--- src/rtl/cim_pkg.sv ---
// Shared types and sizes for the CIM core scheduler and its readback port.
// Latency: n/a (types and constants only).
// Backpressure: n/a.
package cim_pkg;

    localparam int CORE_W    = 3;
    localparam int ROW_W     = 6;
    localparam int WROW_W    = 288;
    localparam int NUM_CORES = 8;

    typedef enum logic [1:0] {
        IDLE    = 2'd0,
        PRELOAD = 2'd1,
        RUN     = 2'd2,
        SWAP    = 2'd3
    } state_t;

    // Advance a core pointer around the ring of cores
    function automatic logic [CORE_W-1:0] next_core(input logic [CORE_W-1:0] c);
        if (c == CORE_W'(NUM_CORES - 1)) begin
            return '0;
        end
        return c + 1'b1;
    endfunction

endpackage

--- src/rtl/cim_rd_port.sv ---
// Readback port: grants reads of non-computing cores and returns the row data.
// Latency: grant is combinational; rd_valid/rd_data one cycle after the grant.
// Backpressure: a weight load or a read of the computing core denies the grant; the requester holds rd_req.
module cim_rd_port
    import cim_pkg::*;
(
    input  logic              clk,
    input  logic              rst_n,
    input  logic              rd_req,
    input  logic [CORE_W-1:0] rd_core,
    input  logic              load_act,
    input  logic [CORE_W-1:0] cim_core,
    input  logic [WROW_W-1:0] weight_out,
    output logic              rd_ack,
    output logic              rd_valid,
    output logic [WROW_W-1:0] rd_data
);

    logic              rd_valid_q;
    logic [WROW_W-1:0] rd_data_q;

    // The computing core is never read, and a load beat owns the shared port
    assign rd_ack = rd_req && !load_act && (rd_core != cim_core);

    // Capture the addressed row one cycle after the grant
    always_ff @(posedge clk) begin
        if (!rst_n) begin
            rd_valid_q <= 1'b0;
            rd_data_q  <= '0;
        end else begin
            rd_valid_q <= rd_ack;
            if (rd_ack) begin
                rd_data_q <= weight_out;
            end
        end
    end

    assign rd_valid = rd_valid_q;
    assign rd_data  = rd_data_q;

endmodule

--- src/rtl/cim_core_scheduler.sv ---
// Ping-pong scheduler: loads the next tile into a standby core while the current core computes.
// Latency: load beats drive the CIM port in the accept cycle; psum_valid trails accepted beats by PSUM_LAT.
// Backpressure: wl_ready/act_ready drop when the tile load or compute is finished until the next swap.
module cim_core_scheduler
    import cim_pkg::*;
#(
    parameter int NUM_ROWS = 64,
    parameter int PSUM_LAT = 1
) (
    input  logic              clk,
    input  logic              rst_n,
    input  logic              start,
    input  logic [7:0]        num_tiles,
    output logic              busy,
    output logic              done,
    input  logic              wl_valid,
    output logic              wl_ready,
    input  logic [WROW_W-1:0] wl_data,
    input  logic              act_valid,
    input  logic              act_last,
    output logic              act_ready,
    output logic              psum_valid,
    input  logic              rd_req,
    input  logic [CORE_W-1:0] rd_core,
    input  logic [ROW_W-1:0]  rd_row,
    output logic              rd_ack,
    output logic              rd_valid,
    output logic [WROW_W-1:0] rd_data,
    output logic [CORE_W-1:0] CIM_Core_A,
    output logic [CORE_W-1:0] STD_Core_A,
    output logic              STDW,
    output logic              STDR,
    output logic [ROW_W-1:0]  STD_row_A,
    output logic [WROW_W-1:0] weight_in,
    input  logic [WROW_W-1:0] weight_out
);

    state_t              state_q;
    logic [CORE_W-1:0]   cim_ptr_q;
    logic [CORE_W-1:0]   std_ptr_q;
    logic [7:0]          ntiles_q;
    logic [7:0]          tiles_loaded_q;
    logic [7:0]          tiles_computed_q;
    logic [ROW_W-1:0]    load_row_q;
    logic                load_done_q;
    logic                comp_done_q;
    logic                done_q;
    logic [PSUM_LAT-1:0] psum_sr_q;

    logic load_fire;
    logic act_fire;
    logic last_row;
    logic run_exit;

    // A tile load is open during PRELOAD, or during RUN while tiles remain to be loaded
    assign wl_ready  = ((state_q == PRELOAD) ||
                        ((state_q == RUN) && (tiles_loaded_q < ntiles_q))) && !load_done_q;
    assign load_fire = wl_valid && wl_ready;
    assign act_ready = (state_q == RUN) && !comp_done_q;
    assign act_fire  = act_valid && act_ready;
    assign last_row  = (load_row_q == ROW_W'(NUM_ROWS - 1));
    // Leave RUN once compute is done and the standby core is ready (or nothing left to load)
    assign run_exit  = (state_q == RUN) && comp_done_q &&
                       (load_done_q || (tiles_loaded_q == ntiles_q));

    assign busy       = (state_q != IDLE);
    assign done       = done_q;
    assign CIM_Core_A = cim_ptr_q;
    assign psum_valid = psum_sr_q[PSUM_LAT-1];

    // Job FSM with tile counters, load row counter and the two core pointers
    always_ff @(posedge clk) begin
        if (!rst_n) begin
            state_q          <= IDLE;
            cim_ptr_q        <= '0;
            std_ptr_q        <= CORE_W'(1);
            ntiles_q         <= '0;
            tiles_loaded_q   <= '0;
            tiles_computed_q <= '0;
            load_row_q       <= '0;
            load_done_q      <= 1'b0;
            comp_done_q      <= 1'b0;
            done_q           <= 1'b0;
        end else begin
            done_q <= 1'b0;
            if (load_fire) begin
                if (last_row) begin
                    load_row_q     <= '0;
                    tiles_loaded_q <= tiles_loaded_q + 8'd1;
                    load_done_q    <= 1'b1;
                end else begin
                    load_row_q <= load_row_q + 1'b1;
                end
            end
            if (act_fire && act_last) begin
                tiles_computed_q <= tiles_computed_q + 8'd1;
                comp_done_q      <= 1'b1;
            end
            case (state_q)
                IDLE: begin
                    if (start && (num_tiles != 8'd0)) begin
                        ntiles_q         <= num_tiles;
                        cim_ptr_q        <= '0;
                        std_ptr_q        <= CORE_W'(1);
                        tiles_loaded_q   <= '0;
                        tiles_computed_q <= '0;
                        load_row_q       <= '0;
                        load_done_q      <= 1'b0;
                        comp_done_q      <= 1'b0;
                        state_q          <= PRELOAD;
                    end
                end
                PRELOAD: begin
                    if (load_done_q) begin
                        state_q <= SWAP;
                    end
                end
                SWAP: begin
                    cim_ptr_q   <= next_core(cim_ptr_q);
                    std_ptr_q   <= next_core(std_ptr_q);
                    load_done_q <= 1'b0;
                    comp_done_q <= 1'b0;
                    state_q     <= RUN;
                end
                RUN: begin
                    if (run_exit) begin
                        if (tiles_computed_q == ntiles_q) begin
                            state_q <= IDLE;
                            done_q  <= 1'b1;
                        end else begin
                            state_q <= SWAP;
                        end
                    end
                end
                default: state_q <= IDLE;
            endcase
        end
    end

    // Accepted-beat strobe delayed PSUM_LAT cycles to mark partial sums valid
    always_ff @(posedge clk) begin
        if (!rst_n) begin
            psum_sr_q <= '0;
        end else begin
            psum_sr_q[0] <= act_fire;
            for (int i = 1; i < PSUM_LAT; i++) begin
                psum_sr_q[i] <= psum_sr_q[i-1];
            end
        end
    end

    // Standby-core port mux: load beat first, then a granted read, else park on the standby core
    always_comb begin
        STDW       = 1'b0;
        STD_Core_A = std_ptr_q;
        STD_row_A  = '0;
        weight_in  = '0;
        if (load_fire) begin
            STDW       = 1'b1;
            STD_Core_A = std_ptr_q;
            STD_row_A  = load_row_q;
            weight_in  = wl_data;
        end else if (rd_ack) begin
            STD_Core_A = rd_core;
            STD_row_A  = rd_row;
        end
    end

    assign STDR = rd_ack;

    cim_rd_port u_rd_port (
        .clk        (clk),
        .rst_n      (rst_n),
        .rd_req     (rd_req),
        .rd_core    (rd_core),
        .load_act   (load_fire),
        .cim_core   (cim_ptr_q),
        .weight_out (weight_out),
        .rd_ack     (rd_ack),
        .rd_valid   (rd_valid),
        .rd_data    (rd_data)
    );

endmodule
--- config.mk ---
export PLATFORM = ihp-sg13g2
export DESIGN_NAME = cim_core_scheduler
export DESIGN_NICKNAME = d
export VERILOG_FILES = /design/src/rtl/cim_pkg.sv /design/src/rtl/cim_rd_port.sv /design/src/rtl/cim_core_scheduler.sv
export SDC_FILE = /design/constraint.sdc
export NUM_CORES = 1
export LEC_CHECK = 0
export BUFFER_PORTS_ARGS = -buffer_cell sg13g2_buf_2
export CAP_MARGIN = 25
export CORE_AREA = 18 18 387 390
export CTS_CLUSTER_DIAMETER = 50
export DETAILED_ROUTE_END_ITERATION = 16
export DIE_AREA = 0 0 405 408
export GPL_ROUTABILITY_DRIVEN = 1
export HOLD_SLACK_MARGIN = 0.08
export SYNTH_ARGS = -nofsm -noshare
export SYNTH_HDL_FRONTEND = slang
export SYNTH_SLANG_ARGS = --single-unit
--- constraint.sdc ---
create_clock -name clk -period 3.5 [get_ports clk]
set_input_delay 0.7 -clock clk [delete_from_list [all_inputs] [get_ports clk]]
set_output_delay 0.7 -clock clk [all_outputs]
set_load 0.03 [all_outputs]
==> flow_summary_export.csv, run 1 <==
group,metric,value,unit
synth,synthDistinctLibCells,37,
grt,grt_max_degree,17,
die,io_pins,1197,
die,coreArea,137000,µm²
worst_setup_path,setup.worst_path.end_class,"primary output",
cts,cts_setup_buffers,0,
cts,htreeDepth,4,
finish,fin_area,48500,µm²
placed_design,placed_cell_area,43300,µm²
worst_setup_path,worstSetupStartpointType,"flop",
finish,num-nets-final,4141,
synth,synth_mux_area_frac,0.00291,
synth,synthesis.area,31200,µm²
cts,tritoncts,"built",
sta,slew_violations,0,
drt,route.detailed.drc,0,
placed_design,hpwl,119000,µm
finish,mostFrequentLayoutCells,"1204 x buf_2, 331 x dfrbpq_1, 331 x tiehi",
cts,clock_path_buffers,3,
synth,synth_seq_area_share,0.519,
die,fp.dieW,405,µm
synth,synth-compound-area-share,0.102,
grt,grt_pass1_wl,178000,µm
worst_setup_path,crit_chain,"xnor2_1 -> and3_1 -> a221oi_1 -> or2_1 -> a22oi_1 -> inv_2 -> buf_1 -> buf_1 -> buf_1 -> buf_1 -> and2_1 -> buf_2",
grt,grt_busiest_layer,"Metal2",
power_and_ir_drop,p_leak,5830,nW
worst_setup_path,crit_fanout,8,
drt,vias,18700,
drt,drt_wl_total,136000,µm
sta,timing.final.crit_share,0.852,
sta,setup_viol_count_final,0,
sta,final_hold_viol_count,0,
sta,layout_setup_ws,0.517,ns
synth,yosys.area.top_type,"dfrbpq_1",
finish,diodes,0,
sta,skew,0.0123,ns
worst_setup_path,critPathMostFrequentCell,"buf_1",
synth,synthFlopType,"dfrbpq_1",
placed_design,place_ws,0.617,ns
worst_setup_path,criticalPathCategory,"reg2out",
sta,hold_ws,0.300,ns
status,status,"finished, violations left",
cts,hold_buffers,0,
synth,synth.ff_latch_count,331,
synth,yosys.area.top_type_share,0.519,
placed_design,gp_congestion,0.744,
grt,grt_use_metal2,0.235,
sta,fmax,335,MHz
die,dieArea,165000,µm²
die,die_h,408,µm
sta,fin_crit,2.98,ns
synth,synth_comb_area_leader,"simple AND/OR/NAND/NOR gates",
cts,cts.sinks,331,
drt,wl_per_cell,37.7,µm
synth,yosysWarnings,1,
hold_path,hold_path_class,"reg2reg",
power_and_ir_drop,peakVddDrop,0.00507,V
worst_setup_path,cp_slowest_stage_delay,0.27,ns
finish,drive_above_1_share,0.379,
sta,worst_pin_slew,0.453,ns
die,initial_utilization,0.229,
worst_setup_path,required,2.80,ns
placed_design,port_buffers,1196,
synth,synth_xor_area_frac,0.0126,
die,tap_cells,0,
synth,synth_area_leaders,"dfrbpq_1 52%, a21oi_1 8.9%, nand2b_1 8.7%, and2_1 8.6%, nand2_1 7.3%",
drt,antenna_left,0,
grt,grt_usage,0.102,
cts,ctsResizeCount,0,
synth,syn-instance-count,1874,
grt,grt_pass1_vias,18800,
sta,drv_fanout,1,
cts,cts-root-buf,"buf_16",
status,failed_checks,"fanout limit",
sta,tns,0,ns
grt,antenna_found_initial,0,
die,row_count,98,
finish,n_fill_cell,8956,
synth,synth-simple-area-share,0.274,
finish,finish.utilization,0.355,
cts,cts_buffers,84,
grt,grt_use_metal4,0.0136,
power_and_ir_drop,p_per_area,270,nW/µm²
flow_run,cap_violations,0,
worst_setup_path,crit_path_top_delay_cell,"dfrbpq_1",
worst_setup_path,critPathArrivalTime,2.28,ns
sta,grt_setup_unrepaired,"false",
grt,metal3_usage,0.165,
sta,slew_headroom,0.819,
finish,area_growth_syn_to_layout,55.2,%
finish,final_common_cell,"buf_2",
drt,drt_iter0_drc,960,
cts,clkTransAtPathRegs,0.02,ns
synth,avgSynthCellArea,16.7,µm²
drt,vias_per_cell,5.19,
drt,dr.pass1.iters,5,
cts,clk_latency,0.34,ns
grt,grt_overflow,0,
==> worst paths after layout <==
path	startpoint	end	depth (start not counted)	slack, ns
min reg2reg	u_rd_port.rd_data[180]	u_rd_port.rd_data[180]	2	0.30
max	tiles_loaded_q[3]	weight_in[138]	12	0.52
max reg2reg	tiles_loaded_q[3]	u_rd_port.rd_data[1]	14	0.92
min	u_rd_port.rd_data[180]	u_rd_port.rd_data[180]	2	0.30
==> layout make-up <==
type / instances / area (µm²) / area share
tie: 331 / 2400 / 0.0496
clock inverter: 31 / 238 / 0.00490
inverter: 17 / 94.3 / 0.00195
clock buffer: 113 / 4890 / 0.101
sequential: 331 / 16200 / 0.335
timing repair buffer: 1405 / 12400 / 0.256
multi-input combinational: 1371 / 12200 / 0.252
==> through the flow <==
stage | instances | total power (W)
after CTS | 3599 | 0.0131
after global placement | 3455 | 0.00691
after detailed placement | 3455 | 0.00692
after floorplan | 2204 | 0.00634
final | 3599 | 0.0131
after global routing | 3599 | 0.0134
==> where the power goes <==
part / internal [W] / total, W / switching, W
Sequential: 0.00537 / 0.00545 / 0.0000772
Clock: 0.00449 / 0.00621 / 0.00171
Combinational: 0.000580 / 0.00144 / 0.000855
Total: 0.0104 / 0.0131 / 0.00264
==> cell usage after synthesis, types with 3 or more instances <==
library cell and n:
a21oi_1 306, a21oi_2 10, a221oi_1 3, a22oi_1 7, and2_1 295, and3_1 4
buf_1 42, buf_16 14, buf_2 35, buf_4 7, buf_8 56, dfrbpq_1 331
inv_1 16, mux2_1 5, nand2_1 312, nand2_2 10, nand2b_1 301, nand3_1 18
nand3b_1 5, nand4_1 6, nor2_1 23, nor2b_1 5, nor3_1 3, nor4_1 3
o21ai_1 14, or2_1 3, or3_1 5, xnor2_1 21, xor2_1 6
==> kinds of logic after synthesis <==
logic type             count (synthesis)
other                                  1
flip-flops                           331
XOR/XNOR                              27
multiplexers                           5
AO/OA/AOI/OAI                        341
AND/OR/NAND/NOR                      998
buffers and inverters                171
==> metal layers <==
layer | wire length, µm | up-vias
Metal5 | 453 | -
Metal4 | 7540 | 46
Metal3 | 60800 | 541
Metal2 | 66900 | 8757
Metal1 | - | 9335
==> flip-flops by register name (all words and copies together) (netlist names), 2 cells and up <==
signal             flops
tiles_loaded_q         8
load_row_q             6
std_ptr_q              3
ntiles_q               8
CIM_Core_A             3
u_rd_port.rd_data    288
state_q                2
tiles_computed_q       8
==> critical path: cells and delay by family, from the launching register on <==
| kind | cells | cell delay [ns] |
|---|---|---|
| simple gates | 3 | 0.39 |
| compound gates | 2 | 0.27 |
| flops | 1 | 0.27 |
| xor+xnor | 1 | 0.12 |
| buf+inv | 6 | 0.89 |
Power figures use the tool's default switching activity.
==> inputs of run 2 (changes only) <==
--- a/config.mk
+++ b/config.mk
@@ -6,7 +6,7 @@
 export NUM_CORES = 1
 export LEC_CHECK = 0
 export BUFFER_PORTS_ARGS = -buffer_cell sg13g2_buf_2
-export CAP_MARGIN = 25
+export CAP_MARGIN = 20
 export CORE_AREA = 18 18 387 390
 export CTS_CLUSTER_DIAMETER = 50
 export DETAILED_ROUTE_END_ITERATION = 16
==> constraint.sdc (replaced) <==
create_clock -name clk -period 3.5 [get_ports clk]
set_input_delay 0.7 -clock clk [delete_from_list [all_inputs] [get_ports clk]]
set_output_delay 0.7 -clock clk [all_outputs]
set_load 0.05 [all_outputs]
==> run 2 against run 1 <==
The run still ends with fanout limit unresolved. Setup slack better by 0.015 ns. Combinational power increased by 16%. Routed wire length increased by 0.79%. Hold slack worse by 0.0044 ns. Sequential power is essentially flat. Via count shrank 0.59%. Total power fell by 4.4%. First-iteration DRC count increased by 8.3%. Clock power down 13%. Global-route usage increased by 0.084 points. Cell count shrank 0.28%. Critical endpoint is now weight_in[125]. Largest cell class unchanged.
==> flow_summary_export.csv, run 2 (synthesized netlist as in run 1, its figures left out) <==
group,metric,value,unit
placed_design,dp_cells,3464,
sta,timing.final.crit_share,0.848,
grt,grt_usage,0.102,
drt,route.metal3.wl,61400,µm
grt,grt_use_metal4,0.0141,
worst_setup_path,cp_slowest_stage_delay,0.28,ns
drt,antenna_left,0,
worst_setup_path,worstSetupStartpointType,"flop",
cts,clock_path_buffers,3,
drt,vias_per_cell,5.17,
worst_setup_path,crit_chain,"xnor2_1 -> and3_1 -> a221oi_1 -> or2_1 -> a22oi_1 -> inv_2 -> buf_1 -> buf_1 -> buf_1 -> and2_1 -> buf_2",
sta,final_hold_viol_count,0,
sta,grt_setup_unrepaired,"false",
cts,ctsResizeCount,0,
sta,skew,0.0239,ns
sta,layout_setup_ws,0.531,ns
sta,drv_fanout,1,
grt,grt_max_degree,17,
worst_setup_path,crit_fanout,8,
grt,grt_overflow,0,
die,fp.dieW,405,µm
sta,tns,0,ns
die,tap_cells,0,
sta,worst_pin_slew,0.440,ns
cts,cts_setup_buffers,0,
finish,finish.utilization,0.350,
die,die_h,408,µm
die,coreArea,137000,µm²
drt,wl_metal2,67900,µm
drt,drt_wl_total,137000,µm
worst_setup_path,critPathMostFrequentCell,"buf_1",
grt,grt_pass1_wl,179000,µm
drt,route.detailed.drc,0,
grt,metal3_usage,0.168,
cts,clkTransAtPathRegs,0.02,ns
drt,wl_metal4,7310,µm
grt,grt_pass1_vias,18700,
finish,num-nets-final,4147,
sta,fin_crit,2.97,ns
grt,antenna_found_initial,5,
finish,drive_above_1_share,0.373,
cts,clk_latency,0.34,ns
finish,area_growth_syn_to_layout,53.0,%
worst_setup_path,crit_path_top_delay_cell,"dfrbpq_1",
sta,hold_ws,0.296,ns
finish,diodes,0,
sta,slew_headroom,0.825,
status,failed_checks,"fanout limit",
finish,largest_reg_flops,288,
cts,hold_buffers,0,
sta,slew_violations,0,
power_and_ir_drop,p_per_area,262,nW/µm²
cts,tritoncts,"built",
worst_setup_path,criticalPathCategory,"reg2out",
worst_setup_path,critPathArrivalTime,2.27,ns
die,initial_utilization,0.229,
sta,fmax,337,MHz
drt,drt_iter0_drc,1040,
finish,final_common_cell,"buf_2",
die,dieArea,165000,µm²
grt,grt_busiest_layer,"Metal2",
flow_run,cap_violations,0,
cts,htreeDepth,4,
cts,cts-root-buf,"buf_16",
power_and_ir_drop,p_leak,5860,nW
status,status,"finished, violations left",
die,row_count,98,
placed_design,place_ws,0.591,ns
worst_setup_path,regToRegSetupSlack,1.05,ns
sta,setup_viol_count_final,0,
hold_path,hold_path_class,"reg2reg",
placed_design,hpwl,121000,µm
drt,vias,18600,
placed_design,port_buffers,1196,
worst_setup_path,setup.worst_path.end_class,"primary output",
worst_setup_path,crit_family,"buffers and inverters",
die,io_pins,1197,
finish,mostFrequentLayoutCells,"1200 x buf_2, 331 x dfrbpq_1, 331 x tiehi",
placed_design,gp_congestion,0.745,
drt,dr.pass1.iters,5,
drt,wl_per_cell,38.1,µm
finish,fin_cells,3589,
grt,grt_use_metal2,0.236,
worst_setup_path,crit_buf_inv,5,
power_and_ir_drop,peakVddDrop,0.0125,V
cts,cts_buffers,81,
worst_setup_path,required,2.80,ns
cts,cts.sinks,331,
run 2: changes by cell type in the layout (fill, tap and decap cells not counted):
cell	before	now
inv_4	9	3
buf_16	102	86
buf_4	1	0
inv_1	27	28
buf_8	12	13
buf_2	1204	1200
inv_2	12	13
buf_1	199	213
run 2: metrics by stage:
stage                     area, µm²  total power (W)
after floorplan               33600          0.00656
after global placement        43400          0.00714
after detailed placement      43400          0.00715
after CTS                     47800           0.0126
after global routing          47800           0.0129
final                         47800           0.0125
run 2: worst register-to-register path, stage delays in order (launching register included):
cell	delay, ns
dfrbpq_1	0.28
xnor2_1	0.15
and3_1	0.15
a221oi_1	0.09
or2_1	0.15
a221oi_1	0.16
buf_2	0.14
buf_1	0.22
buf_1	0.19
buf_1	0.16
buf_1	0.13
buf_1	0.16
buf_1	0.19
nand2b_1	0.11
a21oi_1	0.06
run 2: path summary, 6_finish.rpt:
path                                        startpoint                      to  depth (start not counted)
worst min register to register  u_rd_port.rd_data[216]  u_rd_port.rd_data[216]                          2
worst max-delay path                 tiles_loaded_q[3]          weight_in[125]                         11
worst max register to register       tiles_loaded_q[3]  u_rd_port.rd_data[163]                         14
worst min-delay path            u_rd_port.rd_data[216]  u_rd_port.rd_data[216]                          2
run 2: routing by layer:
layer / part of all wire / up-vias
Metal3: 0.45 / 503
Metal5: 0.0020 / -
Metal2: 0.50 / 8671
Metal1: - / 9330
Metal4: 0.053 / 64
run 2: final cells by class:
cell class / count / area [µm²]
fill: 8957 / 88800
sequential: 331 / 16200
timing repair buffer: 1414 / 12500
multi-input combinational: 1371 / 12200
clock buffer: 98 / 4180
tie: 331 / 2400
clock inverter: 27 / 185
inverter: 17 / 94.3
run 2: power by group:
part	total [W]	switching, W	internal, W
clock	0.00540	0.00156	0.00384
sequential	0.00545	0.0000777	0.00537
combinational	0.00167	0.00108	0.000584
